## src/rtl/dmem_arbiter.sv

```systemverilog
// dmem_arbiter: two-port (core + debug/loader) round-robin arbiter in front of
// a single-ported data memory. Each access walks IDLE -> ISSUE -> RESP, so the
// memory sees at most one strobe per three cycles and never sees overlapping
// strobes.

module dmem_arbiter #(
  parameter int ADDR_W = 32,
  parameter int DATA_W = 32
) (
  input  logic              clk,
  input  logic              reset,
  // core port
  input  logic              c_req,
  input  logic              c_we,
  input  logic [ADDR_W-1:0] c_addr,
  input  logic [DATA_W-1:0] c_wdata,
  output logic [DATA_W-1:0] c_rdata,
  output logic              c_ack,
  output logic              c_stall,
  // debug / loader port
  input  logic              d_req,
  input  logic              d_we,
  input  logic [ADDR_W-1:0] d_addr,
  input  logic [DATA_W-1:0] d_wdata,
  output logic [DATA_W-1:0] d_rdata,
  output logic              d_ack,
  // data memory
  output logic              mem_re,
  output logic              mem_we,
  output logic [ADDR_W-1:0] mem_addr,
  output logic [DATA_W-1:0] mem_wdata,
  input  logic [DATA_W-1:0] mem_rdata
);

  typedef enum logic [1:0] {
    IDLE,
    ISSUE,
    RESP
  } state_t;

  state_t state;

  // 1 = debug port won the most recent grant, 0 = core port
  logic last_grant;
  // identity of the port owning the access currently in flight
  logic win_d;

  logic              grant_d;
  logic              sel_we;
  logic [ADDR_W-1:0] sel_addr;
  logic [DATA_W-1:0] sel_wdata;

  // Pick the winner: a lone request wins, a tie goes to the port not granted last
  always_comb begin
    grant_d   = d_req & (~c_req | ~last_grant);
    sel_we    = grant_d ? d_we    : c_we;
    sel_addr  = grant_d ? d_addr  : c_addr;
    sel_wdata = grant_d ? d_wdata : c_wdata;
  end

  // The core must stall while its request is outstanding, but not in its ack cycle
  assign c_stall = c_req & ~c_ack;

  // Access sequencer; the memory strobes are registered so they are only
  // non-zero during ISSUE and drop immediately when reset asserts
  always_ff @(posedge clk or posedge reset) begin
    if (reset) begin
      state      <= IDLE;
      last_grant <= 1'b1;
      win_d      <= 1'b0;
      c_rdata    <= '0;
      d_rdata    <= '0;
      c_ack      <= 1'b0;
      d_ack      <= 1'b0;
      mem_re     <= 1'b0;
      mem_we     <= 1'b0;
      mem_addr   <= '0;
      mem_wdata  <= '0;
    end else begin
      case (state)
        IDLE: begin
          c_ack <= 1'b0;
          d_ack <= 1'b0;
          if (c_req | d_req) begin
            win_d      <= grant_d;
            last_grant <= grant_d;
            mem_re     <= ~sel_we;
            mem_we     <= sel_we;
            mem_addr   <= sel_addr;
            mem_wdata  <= sel_wdata;
            state      <= ISSUE;
          end
        end
        ISSUE: begin
          if (mem_re) begin
            if (win_d) d_rdata <= mem_rdata;
            else       c_rdata <= mem_rdata;
          end
          mem_re    <= 1'b0;
          mem_we    <= 1'b0;
          mem_addr  <= '0;
          mem_wdata <= '0;
          c_ack     <= ~win_d;
          d_ack     <= win_d;
          state     <= RESP;
        end
        RESP: begin
          c_ack <= 1'b0;
          d_ack <= 1'b0;
          state <= IDLE;
        end
        default: begin
          c_ack     <= 1'b0;
          d_ack     <= 1'b0;
          mem_re    <= 1'b0;
          mem_we    <= 1'b0;
          mem_addr  <= '0;
          mem_wdata <= '0;
          state     <= IDLE;
        end
      endcase
    end
  end

endmodule

```

## config.mk

```make
export PLATFORM = ihp-sg13g2
export DESIGN_NAME = dmem_arbiter
export DESIGN_NICKNAME = d
export VERILOG_FILES = /design/src/rtl/dmem_arbiter.sv
export SDC_FILE = /design/constraint.sdc
export NUM_CORES = 1
export LEC_CHECK = 0
export BUFFER_PORTS_ARGS = -buffer_cell sg13g2_buf_2
export CORE_ASPECT_RATIO = 1.1
export CORE_MARGIN = 17
export CORE_UTILIZATION = 48
export CTS_BUF_LIST = sg13g2_buf_4
export CTS_CLUSTER_DIAMETER = 120
export DETAILED_ROUTE_END_ITERATION = 8
export PLACE_DENSITY_LB_ADDON = 0.05
export SLEW_MARGIN = 40
export SYNTH_ARGS = -nofsm -noshare
export SYNTH_HDL_FRONTEND = slang
export SYNTH_SLANG_ARGS = --single-unit
export TNS_END_PERCENT = 50
```

## constraint.sdc

```tcl
create_clock -name clk -period 4.4 [get_ports clk]
set_clock_uncertainty 0.2 [all_clocks]
set_input_delay 0.88 -clock clk [delete_from_list [all_inputs] [get_ports clk]]
set_output_delay 0.88 -clock clk [all_outputs]
set_load 0.02 [all_outputs]
```

## ihp-sg13g2_excerpts/config.mk

```make
# From ihp-sg13g2/config.mk (excerpt)
# The design's config.mk overrides what is set with ?=.
export DONT_USE_CELLS += \
sg13g2_lgcp_1 \
sg13g2_sighold \
sg13g2_slgcp_1 \
sg13g2_dfrbp_2
export CORE_MARGIN ?= 17.5
export PLACE_DENSITY ?= 0.65
export MIN_ROUTING_LAYER    ?= Metal2
export MAX_ROUTING_LAYER    ?= Metal5
```

## ihp-sg13g2_excerpts/tech.lef

```lef
# From ihp-sg13g2/lef/sg13g2_tech.lef (excerpt)
LAYER Metal1
  TYPE ROUTING ;
  DIRECTION HORIZONTAL ;
  PITCH 0.42 ;
  WIDTH 0.16 ;
END Metal1
LAYER Metal2
  TYPE ROUTING ;
  DIRECTION VERTICAL ;
  PITCH 0.48 ;
  WIDTH 0.20 ;
END Metal2
LAYER Metal3
  TYPE ROUTING ;
  DIRECTION HORIZONTAL ;
  PITCH 0.42 ;
  WIDTH 0.20 ;
END Metal3
LAYER Metal4
  TYPE ROUTING ;
  DIRECTION VERTICAL ;
  PITCH 0.48 ;
  WIDTH 0.20 ;
END Metal4
LAYER Metal5
  TYPE ROUTING ;
  DIRECTION HORIZONTAL ;
  PITCH 0.42 ;
  WIDTH 0.20 ;
END Metal5
# From ihp-sg13g2/lef/sg13g2_stdcell.lef (excerpt)
SITE CoreSite
  CLASS CORE ;
  SIZE 0.48 BY 3.78 ;
END CoreSite
```

## ihp-sg13g2_excerpts/setRC.tcl

```tcl
# From ihp-sg13g2/setRC.tcl (excerpt)
# kohm/um and pF/um, for estimates until the routed wires are extracted.
set_layer_rc -layer Metal2 -resistance 2.53519E-03 -capacitance 1.69121E-04
set_layer_rc -layer Metal3 -resistance 1.54329E-03 -capacitance 1.82832E-04
set_layer_rc -layer Metal4 -resistance 6.31424E-04 -capacitance 1.66454E-04
set_layer_rc -layer Metal5 -resistance 6.84051E-04 -capacitance 8.57431E-05
set_wire_rc -signal -resistance 2.07259E-03 -capacitance 1.73072E-04
set_wire_rc -clock -resistance 2.48603E-03 -capacitance 1.44812E-04
```

## ihp-sg13g2_excerpts/cells.lib

```liberty
/* Parts of the Liberty data used for synthesis and timing (excerpt, values as in the source). It
   holds, for a selection of cell families, the type with the most instances after synthesis (run
   1). It also covers part of the worst setup path after layout (run 1). Delay tables are given for
   some arcs of that path. Further tables are examples, with their first few index points only.
   Everything else is left out. */
/* ihp-sg13g2/lib/sg13g2_stdcell_typ_1p20V_25C.lib */
library (sg13g2_stdcell_typ_1p20V_25C) {
  delay_model : table_lookup;
  capacitive_load_unit (1,pf);
  leakage_power_unit : "1pW";
  time_unit : "1ns";
  voltage_unit : "1V";
  input_threshold_pct_fall : 50;
  input_threshold_pct_rise : 50;
  nom_temperature : 25;
  nom_voltage : 1.2;
  output_threshold_pct_fall : 50;
  output_threshold_pct_rise : 50;
  slew_lower_threshold_pct_fall : 20;
  slew_lower_threshold_pct_rise : 20;
  slew_upper_threshold_pct_fall : 80;
  slew_upper_threshold_pct_rise : 80;
  operating_conditions (sg13g2_stdcell_typ_1p20V_25C) {
    process : 1;
    temperature : 25;
    voltage : 1.2;
  }
  lu_table_template (TIMING_DELAY_7x7ds1) {
    variable_1 : input_net_transition;
    variable_2 : total_output_net_capacitance;
  }
  power_lut_template (passive_POWER_7x1ds1) {
    variable_1 : input_transition_time;
  }
  cell (sg13g2_a22oi_1) {
    area : 10.8486;
    cell_leakage_power : 138.865;
    pin (Y) {
      direction : "output";
      function : "!((A1*A2)+(B1*B2))";
      max_capacitance : 0.3;
    }
    pin (A1) {
      direction : "input";
      capacitance : 0.00310361;
    }
    pin (A2) {
      direction : "input";
      capacitance : 0.00309569;
    }
    pin (B1) {
      direction : "input";
      capacitance : 0.00303787;
    }
    pin (B2) {
      direction : "input";
      capacitance : 0.00301539;
    }
  }
  cell (sg13g2_buf_2) {
    area : 9.072;
    pin (X) {
      direction : "output";
      function : "A";
      max_capacitance : 0.6;
      timing () {
        related_pin : "A";
        timing_sense : positive_unate;
        timing_type : combinational;
        cell_rise (TIMING_DELAY_7x7ds1) {
          index_1 ("0.0186, 0.0966, 0.174, 0.3294, 0.6408, 1.263, 2.5074");
          index_2 ("0.001, 0.0468, 0.078, 0.1296, 0.216, 0.36, 0.6");
          values ( \
            "0.0560683, 0.126202, 0.169967, 0.241918, 0.362315, 0.562233, 0.895548", \
            "0.0935084, 0.164723, 0.20844, 0.280341, 0.400506, 0.601202, 0.934418", \
            "0.117733, 0.190429, 0.234213, 0.306203, 0.42641, 0.626761, 0.960431", \
            "0.152792, 0.229717, 0.272788, 0.344359, 0.46425, 0.664215, 0.997503", \
            "0.200937, 0.287749, 0.330368, 0.401223, 0.520785, 0.719891, 1.05289", \
            "0.26609, 0.368462, 0.411913, 0.48229, 0.601108, 0.800279, 1.13212", \
            "0.354724, 0.48041, 0.528316, 0.600564, 0.719995, 0.917843, 1.24889" \
          );
        }
      }
    }
    pin (A) {
      direction : "input";
      capacitance : 0.00261926;
    }
  }
  cell (sg13g2_dfrbpq_1) {
    area : 48.9888;
    cell_leakage_power : 510.516;
    pin (Q) {
      direction : "output";
      function : "IQ";
      max_capacitance : 0.3;
    }
    pin (CLK) {
      direction : "input";
      capacitance : 0.00276968;
      internal_power () {
        rise_power (passive_POWER_7x1ds1) {
          index_1 ("0.0186, 0.0966, 0.174");
          values ( \
            "0.0110468, 0.0106605, 0.0106869" \
          );
        }
      }
    }
    pin (D) {
      direction : "input";
      capacitance : 0.00141962;
    }
    pin (RESET_B) {
      direction : "input";
      capacitance : 0.00508666;
    }
    ff (IQ,IQN) {
      clear : "RESET_B'";
      clocked_on : "CLK";
      next_state : "D";
    }
  }
  cell (sg13g2_nand2_1) {
    area : 7.2576;
    cell_leakage_power : 81.2456;
    pin (Y) {
      direction : "output";
      function : "!(A*B)";
      max_capacitance : 0.3;
    }
    pin (A) {
      direction : "input";
      capacitance : 0.00288593;
    }
    pin (B) {
      direction : "input";
      capacitance : 0.00297812;
    }
  }
  cell (sg13g2_nor2b_1) {
    area : 9.072;
    pin (Y) {
      direction : "output";
      function : "!(A+!B_N)";
      max_capacitance : 0.3;
      timing () {
        related_pin : "B_N";
        timing_sense : positive_unate;
        timing_type : combinational;
        cell_rise (TIMING_DELAY_7x7ds1) {
          index_1 ("0.0186, 0.0966, 0.174, 0.3294, 0.6408, 1.263, 2.5074");
          index_2 ("0.001, 0.0234, 0.039, 0.0648, 0.108, 0.18, 0.3");
          values ( \
            "0.0718906, 0.203199, 0.292994, 0.441362, 0.689935, 1.10338, 1.79305", \
            "0.105429, 0.236985, 0.327056, 0.475574, 0.724119, 1.13847, 1.82787", \
            "0.126989, 0.258726, 0.348764, 0.49739, 0.746092, 1.15988, 1.85035", \
            "0.15766, 0.290193, 0.380441, 0.529099, 0.777586, 1.19165, 1.88131", \
            "0.199678, 0.335331, 0.425212, 0.574097, 0.822785, 1.23694, 1.92687", \
            "0.257633, 0.399417, 0.489182, 0.638048, 0.887326, 1.3009, 1.99071", \
            "0.33249, 0.488753, 0.578974, 0.728364, 0.977157, 1.39116, 2.08124" \
          );
        }
      }
    }
    pin (A) {
      direction : "input";
      capacitance : 0.00292348;
    }
    pin (B_N) {
      direction : "input";
      capacitance : 0.00226593;
    }
  }
}
```

# [The excerpt's cells in the synthesized netlist (run 1)]
[synth_cell_usage] cell="dfrbpq_1" count=136 total_area_um2=6662.5
[synth_cell_usage] cell="nand2_1" count=132 total_area_um2=958.0
[synth_cell_usage] cell="a22oi_1" count=65 total_area_um2=705.2
[synth_cell_usage] cell="buf_2" count=14 total_area_um2=127.0
[synth_cell_usage] cell="nor2b_1" count=1 total_area_um2=9.1
[synth_cell_usage] cell="types not in the excerpt (16)" count=100 total_area_um2=1672.9
[synth_cell_usage] cell="total" count=448 total_area_um2=10134.6

# [Cell delays on the worst setup path of the routed design (run 1)]
# With extracted wires. A load is pins plus wire; the timer also models wire resistance, so a delay can differ from the table's value at that load.
[layout_launch] kind="input -> output" input_arrival_ns=0.8800
[layout_path_arcs] cell="buf_2" arc="A to X" edges="rise to rise" wire_delay_in_ns=0.0002 input_transition_ns=0.0003 fanout=4 output_load_pF=0.0176 arc_delay_ns=0.0726 t_out_ns=0.9527
[layout_path_arcs] cell="nor2b_1" arc="B_N to Y" edges="rise to rise" wire_delay_in_ns=0.0002 input_transition_ns=0.0453 fanout=1 output_load_pF=0.0036 arc_delay_ns=0.0984 t_out_ns=1.0513
[layout_path_arcs] cell="buf_2" arc="A to X" edges="rise to rise" wire_delay_in_ns=0.0000 input_transition_ns=0.0493 fanout=1 output_load_pF=0.0314 arc_delay_ns=0.1171 t_out_ns=1.1685
[layout_path_end] t_arrival_ns=1.1695 required_ns=3.3200 setup_slack_ns=2.1505

==> metrics, run 1 <==
initial antenna violation count 0; TritonCTS Buffers 49; synthesized area between 10000 and 15000 um2; share of layout cells above drive strength 1 between 40% and 50%; fin crit period 2.25 ns; hold buffer count at CTS 0; clk buf depth 3; DR pass1 iterations 5; sequential area share after synthesis roughly two thirds; pins over their fanout limit 1; antenna cells 0; first-pass GRT wire length 36100 um; # IOs 299; clk sink count 136; main area contributors after synthesis dfrbpq_1 66%, mux2_1 11%, nand2_1 9.5%, a22oi_1 7.0%, buf_8 2.8%; initial drt markers 229; overall routing resource usage 10.2%; Worst setup EP type primary output; number of global-route vias before repair 5056; worst setup path class in -> out; Post-CTS Resized 0; Gate Count Post-Synth 448; Slew Viols, Final 0; gr ovfl total 0; fin crit share 51.1%; count leader, synth dfrbpq_1; well tap count 0; Row Count 39; pwr dens 360 nW/um2; Final Hold Viols 0; crit-path max cell delay 0.12 ns; Synth warnings 1; WP data arrival 1.17 ns; GPL Wtd Cong 0.622; Final ANT Viol Nets 0; setup violators final 0; Yosys reg bits 136; worst skew pair latency 0.37 ns; fin nets 992; synth cell count leaders 136 x dfrbpq_1, 132 x nand2_1, 65 x a22oi_1; top cell type's share of synthesized area about two thirds; Max-Cap Viols 0; failing checks max-fanout violations; Hold WS 0.0848 ns; Routed WL per cell 30.3 um; largest net degree at the start of global routing 17; Vias/cell 5.57; CTS tree done; syn avg cell area 22.6 um2; area of the die around 32000 um2; Hold/Removal Path Class reg -> reg; WL final 25200 um; Critical Path RT 3.32 ns; PortBufs 298; Leak 519 nW; count of different cell masters after synthesis 21; CP cell instances buf_2 -> nor2b_1 -> buf_2; Worst Setup Start Kind input pin; hpwl dp slightly above 20000 um; worst slew pin tran 0.258 ns; peak supply drop about 11 mV; peak fanout along the critical path 4; Rel. slew slack approximately nine tenths; Max stage delay cell, worst path buf_2; H-Tree Depth 5; Area growth syn-to-layout 34.0%; setup TNS 0 ns; DRC viols 0; fmax 0.445 GHz; RSZ-0062 raised after global routing false; number of fill cells 988; Die Y 186 um; Worst path most repeated cell buf_2; Syn Nets 614; CTS Root Cell buf_4; Initial Utilization 49.7%; largest area contributor in the netlist dfrbpq_1; Setup Buffers After CTS 0; Die Width 173 um; Worst-path clk slew 0.03 ns; result of the run finished with violations; ys flop type dfrbpq_1; detailed-route via count 4635; core area roughly 20000 um2
## placed cells by master, fill, tap and decap left out
master | synthesis | routed
buf_2 | 14 | 298
buf_4 | 0 | 49
dfrbpq_1 | 136 | 136
or2_1 | 1 | 1
nor2b_2 | 2 | 2
nor2_1 | 1 | 1
nand2_1 | 132 | 132
a22oi_1 | 65 | 65
mux2_2 | 2 | 2
o21ai_1 | 1 | 1
a21o_1 | 2 | 2
and2_1 | 4 | 4
and3_1 | 2 | 2
nand2_2 | 1 | 1
mux2_1 | 62 | 62
nand2b_1 | 1 | 1
inv_1 | 4 | 12
a21oi_2 | 1 | 1
nor2b_1 | 1 | 1
a21oi_1 | 1 | 1
buf_1 | 3 | 58
## worst max-delay path: cells and delay by family
kind	cells	cell delay [ns]
buffers and inverters	2	0.19
and+or+nand+nor	1	0.10
## sequential cells by signal, summed over array words and instances, names as in the netlist
name and flops:
c_ack 1, c_rdata 32, d_ack 1, d_rdata 32
last_grant 1, mem_addr 32, mem_re 1, mem_wdata 32
mem_we 1, state 2, win_d 1
## layout make-up
cell class | count | area, um2 | area share (%)
sequential | 136 | 6660 | 49.0
timing repair buffer | 356 | 3120 | 23.0
multi-input combinational | 279 | 3020 | 22.2
clock buffer | 49 | 711 | 5.24
clock inverter | 8 | 43.5 | 0.321
inverter | 4 | 21.8 | 0.160
## path summary, 6_finish.rpt
path | endpoint | cells past startpoint | startpoint | slack (ns)
min | c_ack | 1 | win_d | 0.08
min in group asynchronous | mem_addr[31] | 2 | reset | 0.64
min reg2reg | c_ack | 1 | win_d | 0.08
max | c_stall | 3 | c_req | 2.15
max reg2reg | c_rdata[4] | 7 | state[0] | 2.78
max in group asynchronous | d_rdata[23] | 7 | reset | 2.32
## cells by family after synthesis
logic type             Yosys count  synth area share [%]
AO/OA/AOI/OAI                   70                  7.53
multiplexers                    64                  11.5
flip-flops                     136                  65.7
AND/OR/NAND/NOR                145                  10.8
buffers and inverters           33                  4.48
## where the power goes
part           switching (mW)  internal [mW]
sequential              0.212           2.49
combinational           0.821          0.643
clock                   0.309          0.411
## per-layer routing
metal | GRT usage [%] | routed length [um]
Metal4 | 0 | 465
Metal3 | 16.2 | 11200
Metal2 | 25.4 | 13600
Metal5 | 0 | 0
## per-stage QoR
stage / setup slack, ns / power (mW) / instances / utilization, % / instance area (um2)
floorplan: 0.790 / 3.57 / 448 / - / 10100
global placement: 1.99 / 4.18 / 775 / 63.0 / 12800
detailed placement: 1.91 / 4.20 / 775 / 63.0 / 12800
CTS: 2.14 / 4.93 / 832 / 66.7 / 13600
global route: 2.11 / 5.12 / 832 / 66.7 / 13600
finish: 2.15 / 4.89 / 832 / 66.7 / 13600
No activity file was read; power rests on OpenSTA's default activity.
==> run 2, diff against run 1 <==
--- a/config.mk
+++ b/config.mk
@@ -5,10 +5,11 @@
 export SDC_FILE = /design/constraint.sdc
 export NUM_CORES = 1
 export LEC_CHECK = 0
+export ABC_AREA = 1
 export BUFFER_PORTS_ARGS = -buffer_cell sg13g2_buf_2
 export CORE_ASPECT_RATIO = 1.1
 export CORE_MARGIN = 17
-export CORE_UTILIZATION = 48
+export CORE_UTILIZATION = 51
 export CTS_BUF_LIST = sg13g2_buf_4
 export CTS_CLUSTER_DIAMETER = 120
 export DETAILED_ROUTE_END_ITERATION = 8
==> constraint.sdc (replaced) <==
create_clock -name clk -period 2.4 [get_ports clk]
set_clock_uncertainty 0.2 [all_clocks]
set_input_delay 0.48 -clock clk [delete_from_list [all_inputs] [get_ports clk]]
set_output_delay 0.48 -clock clk [all_outputs]
set_load 0.02 [all_outputs]
==> metrics, run 2 <==
Row Count 42 (+7.7%); Die Y 198 um (+6.1%); CTS Root Cell buf_4; Worst Setup Start Kind register; # IOs 299 (unchanged); number of fill cells 1267 (+28%); synthesized area 12400 um2 (+23%); Setup Buffers After CTS 0 (unchanged); hpwl dp 25000 um (+21%); WL final 30400 um (+21%); DRC viols 0 (unchanged); pre-CTS setup slack 0.446 ns (-1.47 ns); top cell type's share of synthesized area 53.5% (-12 points); CTS tree done; worst setup margin 0.769 ns (-1.38 ns); Synth warnings 1 (unchanged); Gate Count Post-Synth 836 (+87%); syn avg cell area 14.9 um2 (-34%); fin nets 1416 (+43%); pwr dens 567 nW/um2 (+57%); Routed WL per cell 24.2 um (-20%); GPL Wtd Cong 0.593 (-4.6%); setup violators final 0 (unchanged); H-Tree Depth 5 (unchanged); Post-CTS Resized 0 (unchanged); worst slew pin tran 0.472 ns (+0.214 ns); r2r startpoint state[0]; hold buffer count at CTS 0 (unchanged); ys flop type dfrbpq_1; Leak 555 nW (+6.9%); share of layout cells above drive strength 1 29.2% (-13 points); initial drt markers 295 (+29%); overall routing resource usage 11.2% (+1.0 points); core area 23500 um2 (+16%); WP data arrival 1.69 ns (+0.52 ns); RSZ-0062 raised after global routing false; Final Cell Area 16000 um2 (+17%); peak fanout along the critical path 8 (+4); Slew Viols, Final 0 (unchanged); gr ovfl total 0 (unchanged); clk sink count 136 (unchanged); area of the die 36200 um2 (+13%); worst skew pair latency 0.38 ns (about the same); Worst setup EP type register; Worst-path clk slew 0.04 ns (about the same); number of global-route vias before repair 6899 (+36%); Initial Utilization 52.9% (+3.1 points); CP Launch Point state[0]; most frequent cells in the layout 306 x buf_2, 199 x nand2_1, 199 x nand3_1; antenna cells 0 (unchanged); Final Hold Viols 0 (unchanged); first-pass GRT wire length 46500 um (+29%); initial antenna violation count 0 (unchanged); result of the run finished with violations; main area contributors after synthesis dfrbpq_1 54%, nand3_1 15%, nand2_1 12%, inv_1 7.2%, o21ai_1 4.8%; fin crit period 1.63 ns; setup TNS 0 ns (unchanged); Syn Nets 1002 (+63%); Die Width 183 um (+6.0%); PortBufs 298 (unchanged); peak supply drop 8.76 mV (-17%); sequential area share after synthesis 53.5% (-12 points); failing checks max-fanout violations; Placed Area 15200 um2 (+19%); Vias/cell 5.19 (-6.9%); min-delay src mem_rdata[10]; Final ANT Viol Nets 0 (unchanged); largest area contributor in the netlist dfrbpq_1; pins over their fanout limit 1 (unchanged); fin crit share a little under 70%; Critical Path RT 2.46 ns (-0.86 ns); FF-to-FF setup slack 0.77 ns (-2.01 ns); Yosys reg bits 136 (unchanged); Rel. slew slack 81.2% (-8.5 points); Area growth syn-to-layout 28.2%; Hold/Removal Path Class in -> reg; DR pass1 iterations 4 (-1); largest net degree at the start of global routing 17 (unchanged); TritonCTS Buffers 49 (unchanged); synth cell count leaders 199 x nand2_1, 199 x nand3_1, 164 x inv_1; well tap count 0 (unchanged); detailed-route via count 6514 (+41%); Max-Cap Viols 0 (unchanged); fmax 0.613 GHz; worst setup path class reg -> reg; count of different cell masters after synthesis 19 (-9.5%); clk buf depth 3 (unchanged); most common cell after layout, fill and taps aside buf_2
## run 2: changes by cell type after synthesis, sizes merged, moves of 2 or more
cell,delta
mux2,-64
nand2,+68
o21ai,+65
a22oi,-65
nand3,+199
a21o,-2
nor2b,-2
buf,+31
nor2,+3
and2,-3
and3,-2
inv,+162
## run 2: routing by layer
metal   up-vias  global-route usage (%)  wire [um]
Metal2     2885                    28.1      16400
Metal1     3551                       -          -
Metal3       78                    17.6      13400
Metal5        -                       0          0
Metal4        0                   0.186        616
## run 2: path summary, 6_finish.rpt
path,cells past startpoint,end
worst min-delay path,3,c_rdata[10]
min in group asynchronous,2,mem_addr[9]
worst max register to register,9,d_rdata[25]
max in group asynchronous,5,mem_wdata[15]
worst min register to register,2,d_rdata[14]
worst max-delay path,9,d_rdata[25]
## run 2: per-stage QoR
stage / hold WS [ns] / power (mW) / util (%) / instances
floorplan: 0.0729 / 6.54 / - / 836
global placement: 0.0769 / 7.69 / 64.5 / 1197
detailed placement: 0.0801 / 7.74 / 64.6 / 1199
CTS: 0.0719 / 9.09 / 67.8 / 1256
global route: 0.0489 / 9.54 / 67.8 / 1256
finish: 0.0875 / 9.05 / 67.8 / 1256
## run 2: cells by family (layout without fill, tap and decap cells)
| group | count (synthesis) | in the layout | share of synthesized area [%] |
|---|---|---|---|
| compound gates | 67 | 67 | 4.88 |
| simple gates | 407 | 407 | 26.8 |
| flops | 136 | 136 | 53.5 |
| buf+inv | 226 | 646 | 14.8 |
## run 2: worst max-delay path, stage by stage, from the launching register on
cell and delay [ns]:
dfrbpq_1 0.20, inv_4 0.04, buf_1 0.14, nor2_2 0.09, nand3_1 0.26, buf_1 0.22
buf_2 0.12, buf_1 0.14, nand2_1 0.06, o21ai_1 0.04
## run 2: power breakdown
part | internal [mW] | switching, mW
clock network | 0.754 | 0.607
registers | 4.46 | 0.361
logic | 1.09 | 1.77
total | 6.30 | 2.74
## run 2: cell type report
type | count | area, um2 | area share, %
multi-input combinational | 474 | 3950 | 24.7
clock buffer | 49 | 711 | 4.46
clock inverter | 8 | 43.5 | 0.273
inverter | 166 | 913 | 5.72
timing repair buffer | 423 | 3680 | 23.1
sequential | 136 | 6660 | 41.7
==> run 3, diff against run 2 <==
==> constraint.sdc (replaced) <==
create_clock -name clk -period 1.6 [get_ports clk]
set_clock_uncertainty 0.2 [all_clocks]
set_input_delay 0.32 -clock clk [delete_from_list [all_inputs] [get_ports clk]]
set_output_delay 0.32 -clock clk [all_outputs]
set_load 0.02 [all_outputs]
==> metrics, run 3 (synthesized netlist as in run 2, its figures left out) <==
Post-CTS Resized 0 (unchanged); clk sink count 136 (unchanged); Area growth syn-to-layout 40.2%; worst slew pin tran 0.242 ns (-0.230 ns); GPL Wtd Cong 0.596 (+0.56%); Max stage delay cell, worst path nand3_1; failing checks max-fanout violations; CP Buf/Inv Count 3 (-2); PortBufs 298 (unchanged); hpwl dp 24900 um (-0.42%); clk buf depth 3 (unchanged); most common cell after layout, fill and taps aside buf_2; Final Hold Viols 0 (unchanged); core area 23500 um2 (unchanged); result of the run finished with violations; fin crit share 84.6% (+17 points); Leak 512 nW (-7.8%); WP data arrival 1.40 ns (-0.29 ns); Final ANT Viol Nets 0 (unchanged); Worst path most repeated cell buf_1; Hold/Removal Path Class in -> reg; GR peak layer Metal2; initial antenna violation count 0 (unchanged); H-Tree Depth 5 (unchanged); crit-path max cell delay 0.21 ns (-0.05 ns); Placed Instances 1196 (-0.25%); Rel. slew slack 90.4% (+9.2 points); GR Util Metal2 32.8% (+4.7 points); detailed-route via count 7210 (+11%); DR pass1 iterations 4 (unchanged); fin nets 1501 (+6.0%); peak supply drop 12.1 mV (+38%); Worst-path clk slew 0.04 ns (about the same); share of layout cells above drive strength 1 28.5% (-0.73 points); setup violators final 0 (unchanged); initial drt markers 496 (+68%); Seq. cell area 6660 um2 (unchanged); hold buffer count at CTS 83 (+83); area of the die 36200 um2 (unchanged); number of global-route vias before repair 7012 (+1.6%); DRC viols 0 (unchanged); pre-CTS setup slack 0.155 ns (-0.292 ns); number of fill cells 1096 (-13%); worst setup margin 0.246 ns (-0.523 ns); Die Y 198 um (unchanged); worst skew pair latency 0.38 ns (about the same); Max-Cap Viols 0 (unchanged); # IOs 299 (unchanged); overall routing resource usage 12.0% (+0.78 points); antenna cells 0 (unchanged); Critical Path RT 1.64 ns (-0.82 ns); Vias/cell 5.38 (+3.7%); routing usage on Metal4 0.496% (+0.31 points); fin crit period 1.35 ns (-0.277 ns); CTS Root Cell buf_4; CP cell instances inv_4 -> nor2_2 -> nand3_1 -> buf_1 -> buf_1 -> o21ai_1; well tap count 0 (unchanged); WL final 32900 um (+8.1%); Row Count 42 (unchanged); Routed WL per cell 24.5 um (+1.3%); CP top delay family buffers and inverters; TritonCTS Buffers 49 (unchanged); area of the multi-input gates 3950 um2 (unchanged); peak fanout along the critical path 8 (unchanged); Die Width 183 um (unchanged); fmax 0.739 GHz (+20%); Slew Viols, Final 0 (unchanged); Setup Buffers After CTS 0 (unchanged); gr ovfl total 0 (unchanged); setup TNS 0 ns (unchanged); Initial Utilization 52.9% (unchanged); Worst setup EP type register; routing usage on Metal3 16.5% (-1.1 points); most frequent cells in the layout 317 x buf_2, 199 x nand2_1, 199 x nand3_1; pins over their fanout limit 1 (unchanged); pwr dens 788 nW/um2 (+39%); largest net degree at the start of global routing 17 (unchanged); Worst Setup Start Kind register; Finished Layout Cells 1341 (+6.8%); first-pass GRT wire length 49400 um (+6.4%); CTS tree done; worst setup path class reg -> reg; RSZ-0062 raised after global routing false
run 3: cell count changes in the layout (fill, tap and decap cells not counted):
cell	delta
buf_2	+11
buf_1	-18
inv_4	+1
dlygate4sd3_1	+88
inv_2	-1
buf_4	+2
buf_8	+2
run 3: final timing paths:
kind / slack, ns / end / startpoint / cells past startpoint
hold reg to reg: 0.09 / c_rdata[12] / c_rdata[12] / 2
hold / removal: 0.0006 / mem_wdata[30] / c_wdata[30] / 5
setup / recovery: 0.25 / d_rdata[17] / state[0] / 6
min in group asynchronous: 0.11 / d_rdata[3] / reset / 3
setup reg to reg: 0.25 / d_rdata[17] / state[0] / 6
max in group asynchronous: 0.76 / d_rdata[21] / reset / 4
run 3: layer usage:
layer   vias up  wire (um)
Metal1     3708          -
Metal2     3261      18200
Metal3      239      13000
Metal4        2       1700
Metal5        -         16
run 3: power breakdown:
part / internal, mW / total, mW / switching [mW]
Combinational: 1.78 / 4.48 / 2.70
Sequential: 6.69 / 7.25 / 0.558
Clock: 1.13 / 2.03 / 0.899
Total: 9.60 / 13.8 / 4.16
run 3: worst min-delay path: cells and delay by family:
kind	cells	cell delay [ns]
AND/OR/NAND/NOR	3	0.14
buffers and inverters	2	0.09
run 3: final cells by class:
cell class              count  area share [%]
multi-input cells         474            22.6
repair buffers            508            29.6
inverters                 166            5.25
flip-flops and latches    136            38.2
clock buffers              49            4.08
clock inverters             8           0.250
run 3: per-stage QoR:
| stage | total power [mW] | hold WS, ns | instance area, um2 | util (%) |
|---|---|---|---|---|
| 2_1_floorplan | 9.80 | 0.0729 | 12500 | - |
| 3_3_place_gp | 11.5 | 0.0774 | 15200 | 64.8 |
| 3_5_place_dp | 11.6 | 0.0815 | 15300 | 64.8 |
| 4_1_cts | 13.8 | 0.000343 | 17400 | 73.7 |
| 5_1_grt | 14.5 | 0.000157 | 17400 | 74.1 |
| 6_report | 13.8 | 0.000588 | 17400 | 74.1 |
